$ cat src/rtl/demux1to2_l2.sv
// ---------------------------------------------------------------------------
// demux1to2_l2
//
// Purpose:
//   Receive-side L2 byte demultiplexer. Takes the single interleaved byte
//   stream running at clk_4f and splits it back into two lanes. Valid bytes
//   alternate lane 0, lane 1, lane 0, ... A lane-0 byte is parked until its
//   lane-1 partner arrives, and then both lanes are presented together for one
//   cycle. If the partner never shows up within TIMEOUT idle cycles, the lone
//   lane-0 byte is flushed on its own and pair_err pulses.
//
// Parameters:
//   WIDTH    data width of the input and of each lane
//   TIMEOUT  idle cycles in WAIT1 before a lone lane-0 byte is flushed
//            (0 disables the flush)
//   CNT_W    idle counter width; 2**CNT_W must exceed TIMEOUT
//
// Ports:
//   clk_4f      in   sole clock, rising edge
//   reset       in   synchronous, active-high reset
//   data_in     in   interleaved input byte
//   valid_in    in   data_in is valid this cycle
//   data_out0   out  lane 0 byte (holds when valid_out0 is low)
//   data_out1   out  lane 1 byte (holds when valid_out1 is low)
//   valid_out0  out  one-cycle pulse, data_out0 valid
//   valid_out1  out  one-cycle pulse, data_out1 valid
//   pair_err    out  one-cycle pulse, lone lane-0 byte flushed by timeout
//
// Optional feature (macro DEMUX_L2_STATS_EN):
//   pair_count  out  16-bit count of completed pairs, wraps
//   err_count   out  8-bit count of pair_err events, saturates at 0xFF
//
// All outputs are registered; there is no combinational input-to-output path.
// ---------------------------------------------------------------------------
module demux1to2_l2 #(
  parameter int unsigned WIDTH   = 8,
  parameter int unsigned TIMEOUT = 15,
  parameter int unsigned CNT_W   = 4
) (
  input  logic             clk_4f,
  input  logic             reset,
  input  logic [WIDTH-1:0] data_in,
  input  logic             valid_in,
  output logic [WIDTH-1:0] data_out0,
  output logic [WIDTH-1:0] data_out1,
  output logic             valid_out0,
  output logic             valid_out1,
  output logic             pair_err
`ifdef DEMUX_L2_STATS_EN
  ,
  output logic [15:0]      pair_count,
  output logic [7:0]       err_count
`endif
);

  typedef enum logic {
    WAIT0 = 1'b0,
    WAIT1 = 1'b1
  } state_t;

  state_t             state_q, state_d;
  logic [WIDTH-1:0]   hold0_q, hold0_d;
  logic [CNT_W-1:0]   idle_cnt_q, idle_cnt_d;
  logic [WIDTH-1:0]   data_out0_q, data_out0_d;
  logic [WIDTH-1:0]   data_out1_q, data_out1_d;
  logic               valid_out0_q, valid_out0_d;
  logic               valid_out1_q, valid_out1_d;
  logic               pair_err_q, pair_err_d;

  // The timeout fires on the idle cycle that would bring the count up to
  // TIMEOUT. A zero TIMEOUT disables it entirely, so the cast of TIMEOUT-1
  // is never relied upon in that case.
  logic timeout_hit;
  assign timeout_hit = (TIMEOUT != 0) &&
                       (idle_cnt_q == CNT_W'(TIMEOUT - 1));

  // State register plus every registered output; reset discards any parked
  // lane-0 byte without producing an output.
  always_ff @(posedge clk_4f) begin
    if (reset) begin
      state_q      <= WAIT0;
      hold0_q      <= '0;
      idle_cnt_q   <= '0;
      data_out0_q  <= '0;
      data_out1_q  <= '0;
      valid_out0_q <= 1'b0;
      valid_out1_q <= 1'b0;
      pair_err_q   <= 1'b0;
    end else begin
      state_q      <= state_d;
      hold0_q      <= hold0_d;
      idle_cnt_q   <= idle_cnt_d;
      data_out0_q  <= data_out0_d;
      data_out1_q  <= data_out1_d;
      valid_out0_q <= valid_out0_d;
      valid_out1_q <= valid_out1_d;
      pair_err_q   <= pair_err_d;
    end
  end

  // Next-state logic. In WAIT1 a valid byte always completes the pair, even
  // on the cycle the timeout would otherwise fire.
  always_comb begin
    state_d = state_q;
    case (state_q)
      WAIT0: begin
        if (valid_in) begin
          state_d = WAIT1;
        end
      end
      WAIT1: begin
        if (valid_in || timeout_hit) begin
          state_d = WAIT0;
        end
      end
      default: state_d = WAIT0;
    endcase
  end

  // Output and datapath next values. Data registers keep their last value
  // unless their lane is being presented; valids and pair_err default low so
  // they can only ever pulse for a single cycle.
  always_comb begin
    hold0_d      = hold0_q;
    idle_cnt_d   = idle_cnt_q;
    data_out0_d  = data_out0_q;
    data_out1_d  = data_out1_q;
    valid_out0_d = 1'b0;
    valid_out1_d = 1'b0;
    pair_err_d   = 1'b0;
    case (state_q)
      WAIT0: begin
        if (valid_in) begin
          hold0_d    = data_in;
          idle_cnt_d = '0;
        end
      end
      WAIT1: begin
        if (valid_in) begin
          data_out0_d  = hold0_q;
          data_out1_d  = data_in;
          valid_out0_d = 1'b1;
          valid_out1_d = 1'b1;
        end else begin
          idle_cnt_d = idle_cnt_q + CNT_W'(1);
          if (timeout_hit) begin
            data_out0_d  = hold0_q;
            valid_out0_d = 1'b1;
            pair_err_d   = 1'b1;
          end
        end
      end
      default: ;
    endcase
  end

  assign data_out0  = data_out0_q;
  assign data_out1  = data_out1_q;
  assign valid_out0 = valid_out0_q;
  assign valid_out1 = valid_out1_q;
  assign pair_err   = pair_err_q;

`ifdef DEMUX_L2_STATS_EN
  logic [15:0] pair_count_q, pair_count_d;
  logic [7:0]  err_count_q, err_count_d;

  // A completed pair is the only event that raises both valids together; a
  // flush raises valid_out0 alone together with pair_err.
  always_comb begin
    pair_count_d = pair_count_q;
    err_count_d  = err_count_q;
    if (valid_out0_d && valid_out1_d) begin
      pair_count_d = pair_count_q + 16'd1;
    end
    if (pair_err_d && (err_count_q != 8'hFF)) begin
      err_count_d = err_count_q + 8'd1;
    end
  end

  // Statistics registers, cleared alongside the rest of the block.
  always_ff @(posedge clk_4f) begin
    if (reset) begin
      pair_count_q <= '0;
      err_count_q  <= '0;
    end else begin
      pair_count_q <= pair_count_d;
      err_count_q  <= err_count_d;
    end
  end

  assign pair_count = pair_count_q;
  assign err_count  = err_count_q;
`endif

endmodule

$ cat config.mk
export PLATFORM = asap7
export DESIGN_NAME = demux1to2_l2
export DESIGN_NICKNAME = d
export VERILOG_FILES = /design/src/rtl/demux1to2_l2.sv
export SDC_FILE = /design/constraint.sdc
export NUM_CORES = 1
export LEC_CHECK = 0
export BUFFER_PORTS_ARGS = -buffer_cell BUFx2_ASAP7_75t_R
export CAP_MARGIN = 10
export CORE_AREA = 1 1 7.4 7.6
export CORNER = BC
export DETAILED_ROUTE_END_ITERATION = 12
export DIE_AREA = 0 0 8.4 8.6
export PLACE_DENSITY = 0.74
export REMOVE_ABC_BUFFERS = 1
export SYNTH_ARGS = -nofsm -noshare
export SYNTH_HDL_FRONTEND = slang
export SYNTH_SLANG_ARGS = --single-unit
$ cat constraint.sdc
# times in ps, capacitances in fF
create_clock -name clk_4f -period 190 [get_ports clk_4f]
set_input_delay 38 -clock clk_4f [delete_from_list [all_inputs] [get_ports clk_4f]]
set_output_delay 38 -clock clk_4f [all_outputs]
set_load 5 [all_outputs]
==> flow_summary_export.csv <==
group,metric,value,unit
placement,gp_congestion,0.493,
worst_setup_path,path_max_fanout,10,
floorplan,start_util,0.486,
drt,drc,0,
placement,port_buffers,29,
synthesis,ys_seq_area_frac,0.465,
floorplan,die_w,8.40,µm
power_and_ir_drop,ir_drop,3290,µV
synthesis,synth_area,20.1,µm²
cts,insertion_delay,37,ps
worst_setup_path,cp_cell_sequence,"OR2x2 -> OA31x2 -> NOR2x2 -> AOI211x1",
worst_setup_path,crit_required,215,ps
cts,cts_root_buffer,"BUFx2",
cts,cts_tree,"built",
timing,rsz0062_at_grt,"false",
worst_setup_path,crit_arrival,185,ps
synthesis,synth_compound_area_frac,0.277,
final_layout,drive_above_1_share,0.421,
grt,grt_pass1_vias,1292,
synthesis,syn_inst,148,
worst_setup_path,cp-start-kind,"register",
floorplan,rows,24,
worst_setup_path,critical_path_class,"register to register",
synthesis,yosysUniqueCellTypes,25,
timing,period_share,0.845,
timing,fmax,6230,MHz
cts,clkTransAtPathRegs,21,ps
cts,cts.repair.resized,0,
worst_setup_path,crit_slowest_cell,"DFFHQNx1",
status,status,"finished, final reports clean",
power_and_ir_drop,power_density,21900,mW/mm²
grt,overflow,0,
cts,cts_sinks,32,
worst_setup_path,crit_family,"flip-flops",
final_layout,nets,189,
final_layout,n_antenna_cell,0,
grt,grtUsageTotal,0.0589,
drt,drtIter0Drc,27,
cts,postCtsSetupRepairBufs,0,
synthesis,synth_fa_ha_area_frac,0,
hold_path,holdCritPathClass,"primary input to register",
cts,cts_inserted_buffers,5,
floorplan,ioPinCount,30,
synthesis,yosys_register_bits,32,
drt,drt-wirelength-per-cell,1.43,µm
worst_setup_path,crit_buf_inv,0,
power_and_ir_drop,leakage,13.3,nW
timing,setup_viol,0,
cts,hold_buffers,0,
synthesis,synth_xor_xnor_area_share,0.00799,
drt,avgViaCountPerCell,5.91,
cts,clockBufferDepth,2,
drt,firstDrtPassIters,3,
worst_setup_path,endpoint_kind,"register",
grt,grt_max_degree,23,
placement,post-dp-hpwl,249,µm
cts,cts_htree_levels,2,
timing,hold_viol_final,0,
job,drv_cap,0,
synthesis,synth_comb_area_leader,"compound AO/OA/AOI/OAI gates",
floorplan,core_area,41.3,µm²
drt,via_count,1335,
timing,slew_violations,0,
timing,period_minus_slack,160,ps
grt,grt_first_pass_wirelength,531,µm
timing,tightestPinTransition,94.6,ps
synthesis,yosys.area_share.simple,0.141,
timing,hold_ws,20.2,ps
placement,post-place-ws,13.4,ps
floorplan,die-area,72.2,µm²
worst_setup_path,cp_slowest_stage_delay,54,ps
drt,wl,324,µm
drt,postRouteAntennaNets,0,
timing,final.setup.tns,0,ps
timing,fin_ws,29.5,ps
worst_setup_path,r2r_setup_slack,30,ps
synthesis,yosys_warnings,1,
floorplan,die_h,8.60,µm
timing,skew,2.72,ps
synthesis,syn_area_per_cell,0.136,µm²
final_layout,syn_to_final_growth,18.0,%
timing,slew-limit-headroom,0.704,
[stage by stage]
step / cells / area (µm²) / total power, mW / utilization
floorplan: 138 / 19.2 / 0.357 / -
global placement: 219 / 23.1 / 0.383 / 0.559
detailed placement: 219 / 23.1 / 0.384 / 0.559
CTS: 226 / 23.7 / 0.520 / 0.573
global route: 226 / 23.7 / 0.532 / 0.573
finish: 226 / 23.7 / 0.518 / 0.573
[flip-flops by register name, indices dropped and copies added, names as in the netlist]
signal and count:
data_out0 8, data_out1 8, hold0_q 8, idle_cnt_q 4, pair_err 1, state_q 1, valid_out0 1, valid_out1 1
[worst paths after layout]
kind	from	cells past startpoint	end
hold / removal	data_in[1]	2	hold0_q[1]
hold reg to reg	hold0_q[4]	1	data_out0[4]
setup reg to reg	idle_cnt_q[1]	4	data_out0[3]
setup / recovery	idle_cnt_q[1]	4	data_out0[3]
[layout by cell type, fill, tap and decap left out]
| cell type | count |
|---|---|
| AND2x2 | 2 |
| AND3x1 | 2 |
| AO21x1 | 9 |
| AO32x1 | 1 |
| AOI211x1 | 8 |
| BUFx2 | 34 |
| BUFx3 | 4 |
| BUFx4f | 2 |
| DFFHQNx1 | 32 |
| INVx1 | 26 |
| INVx2 | 2 |
| INVx3 | 1 |
| NAND2x1 | 11 |
| NAND2x2 | 1 |
| NOR2x1 | 2 |
| NOR2x2 | 1 |
| OA211x2 | 17 |
| OA21x2 | 8 |
| OA31x2 | 1 |
| OAI21x1 | 2 |
| OR2x2 | 1 |
| OR3x1 | 5 |
| OR4x1 | 4 |
| OR5x1 | 1 |
| XNOR2x2 | 1 |
[kinds of logic (layout without fill, tap and decap cells)]
kind of cell / count (synthesis) / in the layout
compound gates: 46 / 46
xor+xnor: 1 / 1
buf+inv: 39 / 69
flops: 32 / 32
simple gates: 30 / 30
[area by class of cell]
cell class	count	area, µm²
timing repair buffer	33	2.46
fill	233	17.6
clock buffer	7	0.598
inverter	29	1.33
tap	48	1.40
sequential	32	9.33
multi-input combinational	77	8.54
[synthesized netlist by cell type]
| cell type | instances | share of area |
|---|---|---|
| NOR2x2 | 1 | 0.0073 |
| NAND2x1 | 11 | 0.048 |
| OR2x2 | 1 | 0.0044 |
| OR4x1 | 4 | 0.020 |
| NOR2x1 | 2 | 0.0087 |
| OR5x1 | 1 | 0.0058 |
| AO21x1 | 9 | 0.039 |
| OR3x1 | 5 | 0.022 |
| INVx1 | 26 | 0.057 |
| XNOR2x2 | 1 | 0.0080 |
| AND3x1 | 2 | 0.0087 |
| INVx2 | 2 | 0.0058 |
| BUFx2 | 5 | 0.018 |
| OA31x2 | 1 | 0.011 |
| OA21x2 | 8 | 0.041 |
| BUFx6f | 1 | 0.0073 |
| OA211x2 | 17 | 0.099 |
| OAI21x1 | 2 | 0.012 |
| DFFHQNx1 | 32 | 0.47 |
| AO32x1 | 1 | 0.0058 |
| INVx3 | 1 | 0.0036 |
| NAND2x2 | 1 | 0.0073 |
| AND2x2 | 2 | 0.0087 |
| BUFx3 | 4 | 0.017 |
| AOI211x1 | 8 | 0.070 |
[worst reg2reg max path: stages (launching register included)]
cell and delay, ps:
DFFHQNx1 54, OR2x2 24, OA31x2 31, NOR2x2 25, AOI211x1 15
[per-layer routing]
layer	wire, µm	up-vias	global-route usage
M1	-	555	-
M2	128	697	0.118
M3	146	60	0.106
M4	32	23	0.0331
M5	16	0	0.0345
M6	0	0	0
M7	0	-	0
[power by group]
part           total [mW]  internal [mW]  switching, mW  leakage (nW)
sequential          0.282          0.271         0.0107          5.21
clock               0.144         0.0607         0.0829         0.391
combinational      0.0923         0.0418         0.0505          7.70
(Power assumes the default switching activity.)
